===== config.mk =====
export PLATFORM = asap7
export DESIGN_NAME = fetch_stage
export DESIGN_NICKNAME = d
export VERILOG_FILES = /design/src/rtl/pipe_pkg.sv /design/src/rtl/dff.sv /design/src/rtl/if_id_reg.sv /design/src/rtl/fetch_stage.sv
export SDC_FILE = /design/constraint.sdc
export NUM_CORES = 1
export LEC_CHECK = 0
export BUFFER_PORTS_ARGS = -buffer_cell BUFx4_ASAP7_75t_R
export CAP_MARGIN = 10
export CORE_MARGIN = 1.5
export CORE_UTILIZATION = 40
export CORNER = TC
export DETAILED_ROUTE_END_ITERATION = 7
export GPL_TIMING_DRIVEN = 0
export SETUP_SLACK_MARGIN = 50.0
export SYNTH_ARGS = -nofsm -noshare
export SYNTH_HDL_FRONTEND = slang
export SYNTH_SLANG_ARGS = --single-unit

===== constraint.sdc =====
# times in ps, capacitances in fF
create_clock -name clk -period 310 [get_ports clk]
set_input_delay 62 -clock clk [delete_from_list [all_inputs] [get_ports clk]]
set_output_delay 62 -clock clk [all_outputs]
set_load 5 [all_outputs]

===== src/rtl/pipe_pkg.sv =====
// Shared pipeline types and constants for the fetch stage and the
// downstream stage registers.
package pipe_pkg;

  typedef logic [15:0] word_t;

  localparam logic [3:0] HLT_OP  = 4'hF;
  localparam word_t      NOP_WORD = 16'h0000;

  typedef enum logic {
    FETCH  = 1'b0,
    HALTED = 1'b1
  } fetch_state_e;

endpackage


===== src/rtl/dff.sv =====
// Generic enabled flop with synchronous active-high reset.
module dff #(
  parameter int          W       = 1,
  parameter logic [W-1:0] RST_VAL = '0
) (
  input  logic         clk,
  input  logic         rst,
  input  logic         en,
  input  logic [W-1:0] d,
  output logic [W-1:0] q
);

  // Reset wins; otherwise load when enabled.
  always_ff @(posedge clk) begin
    if (rst)     q <= RST_VAL;
    else if (en) q <= d;
  end

endmodule


===== src/rtl/if_id_reg.sv =====
// IF/ID pipeline register: instruction, PC+2 and valid bit.
// flush loads a bubble and overrides wen.
module if_id_reg
  import pipe_pkg::*;
#(
  parameter word_t NOP_INSTR = NOP_WORD
) (
  input  logic  clk,
  input  logic  rst,
  input  logic  wen,
  input  logic  flush,
  input  word_t instr_in,
  input  word_t pc_in,
  output word_t instr,
  output word_t pc,
  output logic  valid
);

  logic  en;
  word_t instr_d, pc_d;
  logic  valid_d;

  // Select the bubble on flush, the fetched word otherwise.
  always_comb begin
    en      = wen | flush;
    instr_d = flush ? NOP_INSTR : instr_in;
    pc_d    = flush ? 16'h0000  : pc_in;
    valid_d = ~flush;
  end

  dff #(.W(16), .RST_VAL(NOP_INSTR)) u_instr (
    .clk(clk), .rst(rst), .en(en), .d(instr_d), .q(instr));
  dff #(.W(16), .RST_VAL(16'h0000)) u_pc (
    .clk(clk), .rst(rst), .en(en), .d(pc_d), .q(pc));
  dff #(.W(1), .RST_VAL(1'b0)) u_valid (
    .clk(clk), .rst(rst), .en(en), .d(valid_d), .q(valid));

endmodule


===== src/rtl/fetch_stage.sv =====
// Instruction fetch: PC register, halt FSM, fetched-instruction counter,
// and the IF/ID register. Priority per edge: rst > stall > redirect > normal.
module fetch_stage
  import pipe_pkg::*;
#(
  parameter word_t      RESET_PC   = 16'h0000,
  parameter logic [3:0] HLT_OPCODE = HLT_OP,
  parameter word_t      NOP_INSTR  = NOP_WORD
) (
  input  logic        clk,
  input  logic        rst,
  input  logic        stall,
  input  logic        branch_taken,
  input  logic [15:0] branch_target,
  input  logic [15:0] imem_data,
  output logic [15:0] imem_addr,
  output logic [15:0] IFIDinstr,
  output logic [15:0] IFIDpc,
  output logic        IFIDvalid,
  output logic        fetch_halted,
  output logic [15:0] fetch_count
);

  word_t        pc_q, pc_d;
  word_t        cnt_q, cnt_d;
  fetch_state_e state_q, state_d;
  logic         ifid_wen, ifid_flush;
  logic         redir;
  word_t        pc_plus2;

  // A stalled ID stage re-resolves its branch next cycle, so ignore it now.
  assign redir    = branch_taken & ~stall;
  assign pc_plus2 = pc_q + 16'd2;

  // Next PC, state, counter and IF/ID control.
  always_comb begin
    pc_d       = pc_q;
    cnt_d      = cnt_q;
    state_d    = state_q;
    ifid_wen   = 1'b0;
    ifid_flush = 1'b0;
    unique case (state_q)
      FETCH: begin
        if (stall) begin
          // hold everything
        end else if (redir) begin
          pc_d       = branch_target;
          ifid_flush = 1'b1;
        end else begin
          ifid_wen = 1'b1;
          cnt_d    = cnt_q + 16'd1;
          if (imem_data[15:12] == HLT_OPCODE) state_d = HALTED;
          else                                pc_d    = pc_plus2;
        end
      end
      HALTED: begin
        if (stall) begin
          // HLT stays in IF/ID
        end else if (redir) begin
          // an older branch squashes the speculative HLT
          pc_d       = branch_target;
          ifid_flush = 1'b1;
          state_d    = FETCH;
        end else begin
          ifid_flush = 1'b1;
        end
      end
      default: state_d = FETCH;
    endcase
  end

  // PC, counter and state registers.
  always_ff @(posedge clk) begin
    if (rst) begin
      pc_q    <= RESET_PC;
      cnt_q   <= 16'h0000;
      state_q <= FETCH;
    end else begin
      pc_q    <= pc_d;
      cnt_q   <= cnt_d;
      state_q <= state_d;
    end
  end

  if_id_reg #(.NOP_INSTR(NOP_INSTR)) u_if_id (
    .clk     (clk),
    .rst     (rst),
    .wen     (ifid_wen),
    .flush   (ifid_flush),
    .instr_in(imem_data),
    .pc_in   (pc_plus2),
    .instr   (IFIDinstr),
    .pc      (IFIDpc),
    .valid   (IFIDvalid)
  );

  assign imem_addr    = pc_q;
  assign fetch_halted = (state_q == HALTED);
  assign fetch_count  = cnt_q;

endmodule


==> results.sh, run 1 <==
export IMPL_p_clk_share_pct=37.7
export IMPL_grt_total_usage_pct=7.77
export IMPL_yosysTopAreaCellShare_pct=39.0
export IMPL_worst_slew_pin_slew_ps=78.3
export IMPL_synth_area_um2=49.3
export IMPL_cts_root_buf="BUFx4"
export IMPL_pwr_share_seq_pct=43.0
export IMPL_cp_data_arrival_time_ps=329
export IMPL_wire_per_inst_um=2.01
export IMPL_drv_cap=0
export IMPL_skew_ps=3.83
export IMPL_p_comb_share_pct=19.3
export IMPL_dp_hpwl_um=949
export IMPL_p_per_area_mw_per_mm2=9390
export IMPL_synth_top_area_cell="DFFHQNx1"
export IMPL_yosysWarnings=1
export IMPL_min_path_cells=3
export IMPL_setup_viol=0
export IMPL_worstSetupStartpointType="register"
export IMPL_hp_start="branch_target[12]"
export IMPL_finalHoldViolCount=0
export IMPL_cts_buffer_depth=2
export IMPL_required_ps=369
export IMPL_routed_wl_um=1250
export IMPL_n_antenna_cell=0
export IMPL_grt_start_max_net_pins=12
export IMPL_synthTopCellsByArea="DFFHQNx1, AND3x1, INVx1"
export IMPL_rsz0062_at_grt="yes"
export IMPL_r2r_cells=7
export IMPL_m2_usage_pct=17.6
export IMPL_firstDrtPassIters=2
export IMPL_area_delta_synth_final_pct=34.9
export IMPL_drc=0
export IMPL_finalCritPeriodShare_pct=86.9
export IMPL_ioPinCount=102
export IMPL_core_um2=120
export IMPL_die_h_um=14.1
export IMPL_synth_area_per_cell_um2=0.121
export IMPL_gr_total_overflow=0
export IMPL_criticalPathCategory="reg2reg"
export IMPL_rows=40
export IMPL_ant_nets=0
export IMPL_path_cells="BUFx6f -> OR4x1 -> BUFx6f -> OR3x1 -> OR3x1 -> AO21x1 -> AO32x1"
export IMPL_htreeDepth=3
export IMPL_status="completed"
export IMPL_p_leak_nw=69.3
export IMPL_cp_max_fo=9
export IMPL_seq_area_frac_synth_pct=39.0
export IMPL_synthesis_nets=444
export IMPL_die_x_um=14.1
export IMPL_path_delay_family="simple AND/OR/NAND/NOR gates"
export IMPL_cts_made_buffers=9
export IMPL_top_usage_layer="M2"
export IMPL_r2r_end="imem_addr[14]"
export IMPL_critPathMaxStageDelay_ps=54
export IMPL_clk_pin_slew_worst_paths_ps=23
export IMPL_fin_ws_ps=40.5
export IMPL_p_sw_mw=0.162
export IMPL_clock_latency_ps=63
export IMPL_routabilityCongestion=0.526
export IMPL_drtIter0Drc=45
export IMPL_layout_min_cycle_time_ps=269
export IMPL_hold_class="in2reg"
export IMPL_grt_pass1_wl_um=1930
export IMPL_dp_slack_ps=2.59
export IMPL_ys_ff_latch=66
export IMPL_fin_nets=573
export IMPL_cts_tree="built"
export IMPL_reg2reg_setup_slack_ps=41
export IMPL_slowest_stage="DFFHQNx1"
export IMPL_maxSlewViolCount=0
export IMPL_ir_worst_vdd_uv=5100
export IMPL_hold_buffers=0
export IMPL_synth_cells=408
export IMPL_viasPerCell=6.38
export IMPL_drive_above_1_share_pct=45.0
export IMPL_num_vias=3966
export IMPL_m4_usage_pct=3.25
export IMPL_hold_end="imem_addr[12]"
export IMPL_power_internal_mw=0.463
export IMPL_fp_dieArea_um2=199
export IMPL_relSlewSlack_pct=75.5
export IMPL_end_kind="register"
export IMPL_gr_usage_m3_pct=14.4
export IMPL_port_buffers=101
export IMPL_fmax_mhz=3710
export IMPL_crit_buf_inv=2
export IMPL_grt_pass1_vias=3743
export IMPL_r2r_start="imem_addr[2]"
export IMPL_synth_main_ff_cell="DFFHQNx1"
export IMPL_clock_sinks=66
export IMPL_switching_share_pct=25.9
export IMPL_yosysUniqueCellTypes=33
export IMPL_fin_tns_setup_ps=0
export IMPL_cp_depth=7
export IMPL_initial_core_util_pct=41.3
export IMPL_synthArstFlopShare_pct=0
[how the worst max path moves through the flow]
stage                 start         endpoint  slack (ps)
6_report       imem_addr[2]    imem_addr[14]          41
5_1_grt        imem_addr[1]    imem_addr[14]          36
4_1_cts        imem_addr[2]    imem_addr[14]          43
3_5_place_dp   branch_taken  fetch_count[12]           3
3_3_place_gp   branch_taken  fetch_count[12]           3
2_1_floorplan  branch_taken  fetch_count[12]          38
[tightest hold or removal path: stages]
cell,delay (ps)
BUFx4,22
AOI21x1,11
AOI221x1,13
[placed cells by master, fill, tap and decap left out, drive strengths merged, types with 9 or more instances in the layout]
master	n
BUF	161
INV	72
DFFHQN	66
AND3	36
AND2	33
AO21	28
OR3	23
OA21	18
NAND2	18
OAI21	10
AOI21	10
XNOR2	10
NOR2	9
[cell families (layout without fill, tap and decap cells)]
family	Yosys count	after routing	synth area share (%)
AOI/OAI and AO/OA	89	89	20.1
xor gates and xnor gates	11	11	3.69
buffers and inverters	99	233	10.9
DFF	66	66	39.0
and+or+nand+nor	143	143	26.3
[cell usage after synthesis (3+ instances only)]
cell and n:
AND2x2 33, NAND2x1 18, OR2x2 8, XNOR2x2 6, INVx1 70, OR3x1 23, NOR2x1 8, OAI21x1 10
AND5x1 3, AO32x1 8, OA21x2 18, OA211x2 5, AO21x1 28, AOI21x1 10, AND3x1 35, AOI221x1 5
BUFx2 23, DFFHQNx1 66, OR4x1 8, XNOR2x1 4, OR5x1 3
[per-stage QoR]
step	util [%]	power [mW]	area, µm²	cells	hold slack, ps
2_1_floorplan	-	0.356	49.5	408	62.6
3_3_place_gp	52.0	0.395	62.1	589	64.4
3_5_place_dp	52.0	0.395	62.1	589	64.6
4_1_cts	54.6	0.626	65.2	613	30.6
5_1_grt	55.7	0.643	66.5	622	30.7
6_report	55.7	0.625	66.5	622	32.1
[per-layer routing]
layer | routed length [µm] | up-vias | share of wire, %
M3 | 552 | 238 | 44
M6 | 0 | 0 | 0
M5 | 51 | 0 | 4.1
M2 | 531 | 2072 | 42
M1 | - | 1601 | -
M4 | 118 | 55 | 9.4
M7 | 0 | - | 0
[sequential cells by signal (all words and copies together) (netlist names)]
signal,flops
u_if_id.u_valid.q,1
u_if_id.u_instr.q,16
fetch_halted,1
fetch_count,16
u_if_id.u_pc.q,16
imem_addr,16
[layout make-up]
cell class	count	area, µm²
Tap cell	80	2.33
Clock inverter	1	0.0729
Clock buffer	15	2.25
Fill cell	701	53.0
Inverter	71	3.18
Buffer	28	2.36
Sequential cell	66	19.2
Multi-Input combinational cell	243	25.2
Timing Repair Buffer	118	11.9
[power groups by stage]
| stage | clock network, mW | registers [mW] | logic, mW |
|---|---|---|---|
| 3_5_place_dp | 0 | 0.280 | 0.115 |
| 2_1_floorplan | 0 | 0.279 | 0.0768 |
| 5_1_grt | 0.247 | 0.269 | 0.126 |
| 6_report | 0.236 | 0.269 | 0.121 |
| 3_3_place_gp | 0 | 0.280 | 0.115 |
| 4_1_cts | 0.238 | 0.269 | 0.119 |
[what timing repair did]
action,CTS,global route
setup buffers,8,9
cloned,0,0
resized for setup,2,10
hold endpoints to repair,0,0
pin swaps,4,4
setup endpoints to repair,16,21
No activity file was read; power rests on OpenSTA's default activity.
==> inputs of run 2 (changes only) <==
--- a/config.mk
+++ b/config.mk
@@ -8,10 +8,11 @@
 export BUFFER_PORTS_ARGS = -buffer_cell BUFx4_ASAP7_75t_R
 export CAP_MARGIN = 10
 export CORE_MARGIN = 1.5
-export CORE_UTILIZATION = 40
+export CORE_UTILIZATION = 42
 export CORNER = TC
 export DETAILED_ROUTE_END_ITERATION = 7
 export GPL_TIMING_DRIVEN = 0
+export PLACE_DENSITY = 0.67
 export SETUP_SLACK_MARGIN = 50.0
 export SYNTH_ARGS = -nofsm -noshare
 export SYNTH_HDL_FRONTEND = slang
==> results.sh, run 2 (synthesis results as in run 1) <==
export IMPL_status="completed"
export IMPL_fin_util_pct=58.1
export IMPL_p_clk_share_pct=29.1
export IMPL_hold_buffers=0
export IMPL_critPathMaxStageDelay_ps=55
export IMPL_viasPerCell=6.49
export IMPL_firstDrtPassIters=4
export IMPL_crit_top_cell="OR3x1"
export IMPL_slowest_stage="DFFHQNx1"
export IMPL_place_area_um2=62.1
export IMPL_clock_latency_ps=62
export IMPL_path_delay_family="simple AND/OR/NAND/NOR gates"
export IMPL_drv_cap=0
export IMPL_p_per_area_mw_per_mm2=8370
export IMPL_maxSlewViolCount=0
export IMPL_wire_per_inst_um=2.00
export IMPL_clock_sinks=66
export IMPL_initial_core_util_pct=43.4
export IMPL_routed_wl_um=1250
export IMPL_power_internal_mw=0.396
export IMPL_layout_min_cycle_time_ps=268
export IMPL_final_cell_mix="BUFx4, INVx1, DFFHQNx1"
export IMPL_p_leak_nw=68.7
export IMPL_cts_root_buf="BUFx4"
export IMPL_required_ps=359
export IMPL_p_sw_mw=0.157
export IMPL_ant_nets=0
export IMPL_fmax_mhz=3730
export IMPL_num_vias=4054
export IMPL_power_mw=0.553
export IMPL_cp_data_arrival_time_ps=317
export IMPL_grt_total_usage_pct=7.82
export IMPL_criticalPathCategory="reg2reg"
export IMPL_clk_pin_slew_worst_paths_ps=22
export IMPL_skew_ps=3.52
export IMPL_fin_nets=578
export IMPL_finalHoldViolCount=0
export IMPL_hold_ws_ps=32.5
export IMPL_rsz0062_at_grt="yes"
export IMPL_drtIter0Drc=65
export IMPL_rows=39
export IMPL_grt_pass1_wl_um=1930
export IMPL_grt_start_max_net_pins=11
export IMPL_fin_tns_setup_ps=0
export IMPL_hold_class="in2reg"
export IMPL_finalCritPeriodShare_pct=86.6
export IMPL_gr_total_overflow=0
export IMPL_n_antenna_cell=0
export IMPL_fp_dieArea_um2=191
export IMPL_worst_slew_pin_slew_ps=80.7
export IMPL_drc=0
export IMPL_worstSetupStartpointType="register"
export IMPL_die_h_um=13.8
export IMPL_stdcell_area_um2=66.0
export IMPL_cts_tree="built"
export IMPL_die_x_um=13.8
export IMPL_reg2reg_setup_slack_ps=42
export IMPL_dp_hpwl_um=929
export IMPL_end_kind="register"
export IMPL_grt_pass1_vias=3807
export IMPL_cts_made_buffers=9
export IMPL_setup_viol=0
export IMPL_path_cells="OR2x2 -> OR5x1 -> BUFx3 -> OR3x1 -> BUFx6f -> OR3x1 -> AOI21x1"
export IMPL_ir_worst_vdd_uv=3500
export IMPL_ioPinCount=102
export IMPL_drive_above_1_share_pct=45.3
export IMPL_p_comb_share_pct=22.3
export IMPL_core_um2=114
export IMPL_htreeDepth=3
export IMPL_cp_max_fo=8
export IMPL_switching_share_pct=28.4
export IMPL_crit_buf_inv=2
export IMPL_cts_buffer_depth=2
export IMPL_relSlewSlack_pct=74.8
export IMPL_fill_cells=630
export IMPL_pwr_share_seq_pct=48.6
export IMPL_area_delta_synth_final_pct=33.8
export IMPL_final_common_cell="BUFx4"
export IMPL_port_buffers=101
export IMPL_routabilityCongestion=0.552
run 2: layout make-up:
class,instances,area [µm²],area share (%)
Inverter,71,3.18,4.81
Multi-Input combinational cell,243,25.0,37.9
Sequential cell,66,19.2,29.2
Tap cell,78,2.27,3.45
Buffer,28,2.36,3.58
Clock buffer,14,1.33,2.01
Timing Repair Buffer,123,12.4,18.8
Clock inverter,2,0.146,0.221
run 2: stage by stage:
step / cells / setup slack (ps)
after CTS: 621 / 41.7
final: 625 / 41.6
after floorplan: 408 / 37.8
after global placement: 587 / 2.99
after detailed placement: 587 / -0.753
after global routing: 625 / 36.4
run 2: power by group through the flow:
stage	clock, mW	combinational (mW)	sequential [mW]
finish	0.161	0.123	0.269
global route	0.171	0.128	0.269
CTS	0.164	0.121	0.269
detailed placement	0	0.115	0.280
global placement	0	0.115	0.280
floorplan	0	0.0768	0.279
run 2: what timing repair did:
item / CTS / global route
gates resized for setup: 2 / 11
setup endpoints to repair: 16 / 30
pin swaps: 10 / 10
setup buffers: 17 / 4
cloned: 1 / 0
run 2: worst register-to-register path: cells and delay by family, from the launching register on:
| kind | cells | stage delay (ps) |
|---|---|---|
| simple gates | 4 | 140 |
| compound gates | 1 | 13 |
| buf+inv | 2 | 49 |
| flops | 1 | 55 |
run 2: path summary, 6_finish.rpt:
path	to	cells past startpoint	from
worst max-delay path	fetch_count[12]	7	fetch_count[0]
worst min-delay path	imem_addr[12]	3	branch_target[12]
worst max register to register	fetch_count[12]	7	fetch_count[0]
worst min register to register	u_if_id.u_pc.q[7]	2	u_if_id.u_pc.q[7]
run 2: per-layer routing:
metal	vias up	wire [µm]	GRT usage [%]
M7	-	0	0
M2	2147	529	18.2
M1	1613	-	-
M4	55	112	3.00
M3	239	563	14.5
M6	0	0	0
M5	0	46	2.60
==> inputs of run 3 (changes only) <==
--- a/config.mk
+++ b/config.mk
@@ -12,8 +12,9 @@
 export CORNER = TC
 export DETAILED_ROUTE_END_ITERATION = 7
 export GPL_TIMING_DRIVEN = 0
+export MAX_ROUTING_LAYER = M5
 export PLACE_DENSITY = 0.67
-export SETUP_SLACK_MARGIN = 50.0
+export SETUP_SLACK_MARGIN = 30.0
 export SYNTH_ARGS = -nofsm -noshare
 export SYNTH_HDL_FRONTEND = slang
 export SYNTH_SLANG_ARGS = --single-unit
==> results.sh, run 3 (synthesis results as in run 1) <==
export IMPL_status="completed"
export IMPL_wire_per_inst_um=1.96
export IMPL_path_delay_family="simple AND/OR/NAND/NOR gates"
export IMPL_ioPinCount=102
export IMPL_hold_class="in2reg"
export IMPL_grt_start_max_net_pins=11
export IMPL_fin_tns_setup_ps=0
export IMPL_slowest_stage="DFFHQNx1"
export IMPL_power_mw=0.552
export IMPL_reg2reg_setup_slack_ps=38
export IMPL_area_delta_synth_final_pct=32.2
export IMPL_critPathMaxStageDelay_ps=54
export IMPL_die_x_um=13.8
export IMPL_end_kind="register"
export IMPL_top_usage_layer="M2"
export IMPL_setup_viol=0
export IMPL_ant_nets=0
export IMPL_grt_pass1_wl_um=1910
export IMPL_port_buffers=101
export IMPL_grt_pass1_vias=3775
export IMPL_finalHoldViolCount=0
export IMPL_drc=0
export IMPL_hold_buffers=0
export IMPL_num_vias=3976
export IMPL_fmax_mhz=3680
export IMPL_m4_usage_pct=2.94
export IMPL_final_common_cell="BUFx4"
export IMPL_n_antenna_cell=0
export IMPL_rsz0062_at_grt="no"
export IMPL_drive_above_1_share_pct=43.9
export IMPL_initial_core_util_pct=43.4
export IMPL_grt_total_usage_pct=10.1
export IMPL_criticalPathCategory="reg2reg"
export IMPL_drv_cap=0
export IMPL_fp_dieArea_um2=191
export IMPL_clock_latency_ps=62
export IMPL_ir_worst_vdd_uv=4530
export IMPL_worstSetupStartpointType="register"
export IMPL_p_per_area_mw_per_mm2=8460
export IMPL_finalCritPeriodShare_pct=87.6
export IMPL_gr_usage_m3_pct=13.9
export IMPL_htreeDepth=3
export IMPL_drtIter0Drc=69
export IMPL_placed_cells=587
export IMPL_required_ps=367
export IMPL_routabilityCongestion=0.582
export IMPL_cp_max_fo=9
export IMPL_clock_sinks=66
export IMPL_maxSlewViolCount=0
export IMPL_cp_data_arrival_time_ps=328
export IMPL_worst_slew_pin_slew_ps=73.6
export IMPL_gr_total_overflow=0
export IMPL_routed_wl_um=1220
export IMPL_dp_hpwl_um=920
export IMPL_path_cells="BUFx6f -> OR4x1 -> BUFx6f -> OR3x1 -> OR3x1 -> AO21x1 -> AO32x1"
export IMPL_cts_tree="built"
export IMPL_viasPerCell=6.41
export IMPL_cts_buffer_depth=2
export IMPL_cts_made_buffers=9
export IMPL_relSlewSlack_pct=77.0
export IMPL_rows=39
export IMPL_layout_min_cycle_time_ps=272
export IMPL_final_cell_mix="BUFx4, INVx1, DFFHQNx1"
export IMPL_clk_pin_slew_worst_paths_ps=22
export IMPL_cts_root_buf="BUFx4"
export IMPL_skew_ps=3.76
export IMPL_die_h_um=13.8
export IMPL_firstDrtPassIters=3
export IMPL_fin_nets=574
export IMPL_final_instance_count_excl_fill=620
export IMPL_core_um2=114
export IMPL_p_leak_nw=67.1
export IMPL_m2_usage_pct=18.4
export IMPL_crit_buf_inv=2
-- run 3: timing repair --
item,in CTS,in global routing
gates cloned,0,0
resized for setup,0,3
pin swaps,0,3
setup buffers,3,15
endpoints found under the setup margin,2,2
-- run 3: layout make-up --
cell class | instances | area [µm²]
well taps | 78 | 2.27
fillers | 657 | 48.5
plain buffers | 28 | 2.35
multi-input cells | 243 | 24.9
repair buffers | 119 | 11.9
clock inverters | 2 | 0.146
inverters | 71 | 3.12
flip-flops and latches | 66 | 19.2
clock buffers | 13 | 1.30
-- run 3: tightest hold or removal path, delay by kind of cell --
| kind | cells | cell delay [ps] |
|---|---|---|
| AOI/OAI and AO/OA | 2 | 25 |
| buffers and inverters | 1 | 22 |
-- run 3: worst paths after layout --
check / startpoint / endpoint / cells after the start
setup / recovery: imem_addr[2] / imem_addr[14] / 7
hold reg to reg: u_if_id.u_pc.q[10] / u_if_id.u_pc.q[10] / 2
setup reg to reg: imem_addr[2] / imem_addr[14] / 7
hold / removal: branch_target[7] / imem_addr[7] / 3
-- run 3: through the flow --
stage | hold slack [ps] | setup WS, ps | util, % | instance area [µm²]
finish | 34.5 | 38.4 | 57.3 | 65.2
CTS | 32.9 | 34.8 | 55.9 | 63.6
global placement | 64.2 | 1.34 | 54.4 | 61.9
global route | 31.6 | 30.0 | 57.3 | 65.2
detailed placement | 64.6 | 1.77 | 54.4 | 61.9
floorplan | 62.6 | 35.8 | - | 49.3
-- run 3: routing by layer --
layer  vias up  wire (µm)
M1        1603          -
M2        2100        531
M3         220        527
M4          53        105
M5           0         53
M6           0          0
M7           -          0
-- run 3: report_power, final --
part           leakage [nW]  switching (mW)  internal [mW]
Sequential             14.6         0.00588          0.263
Clock                  1.64          0.0895         0.0727
Combinational          50.8          0.0615         0.0588
Total                  67.1           0.157          0.395
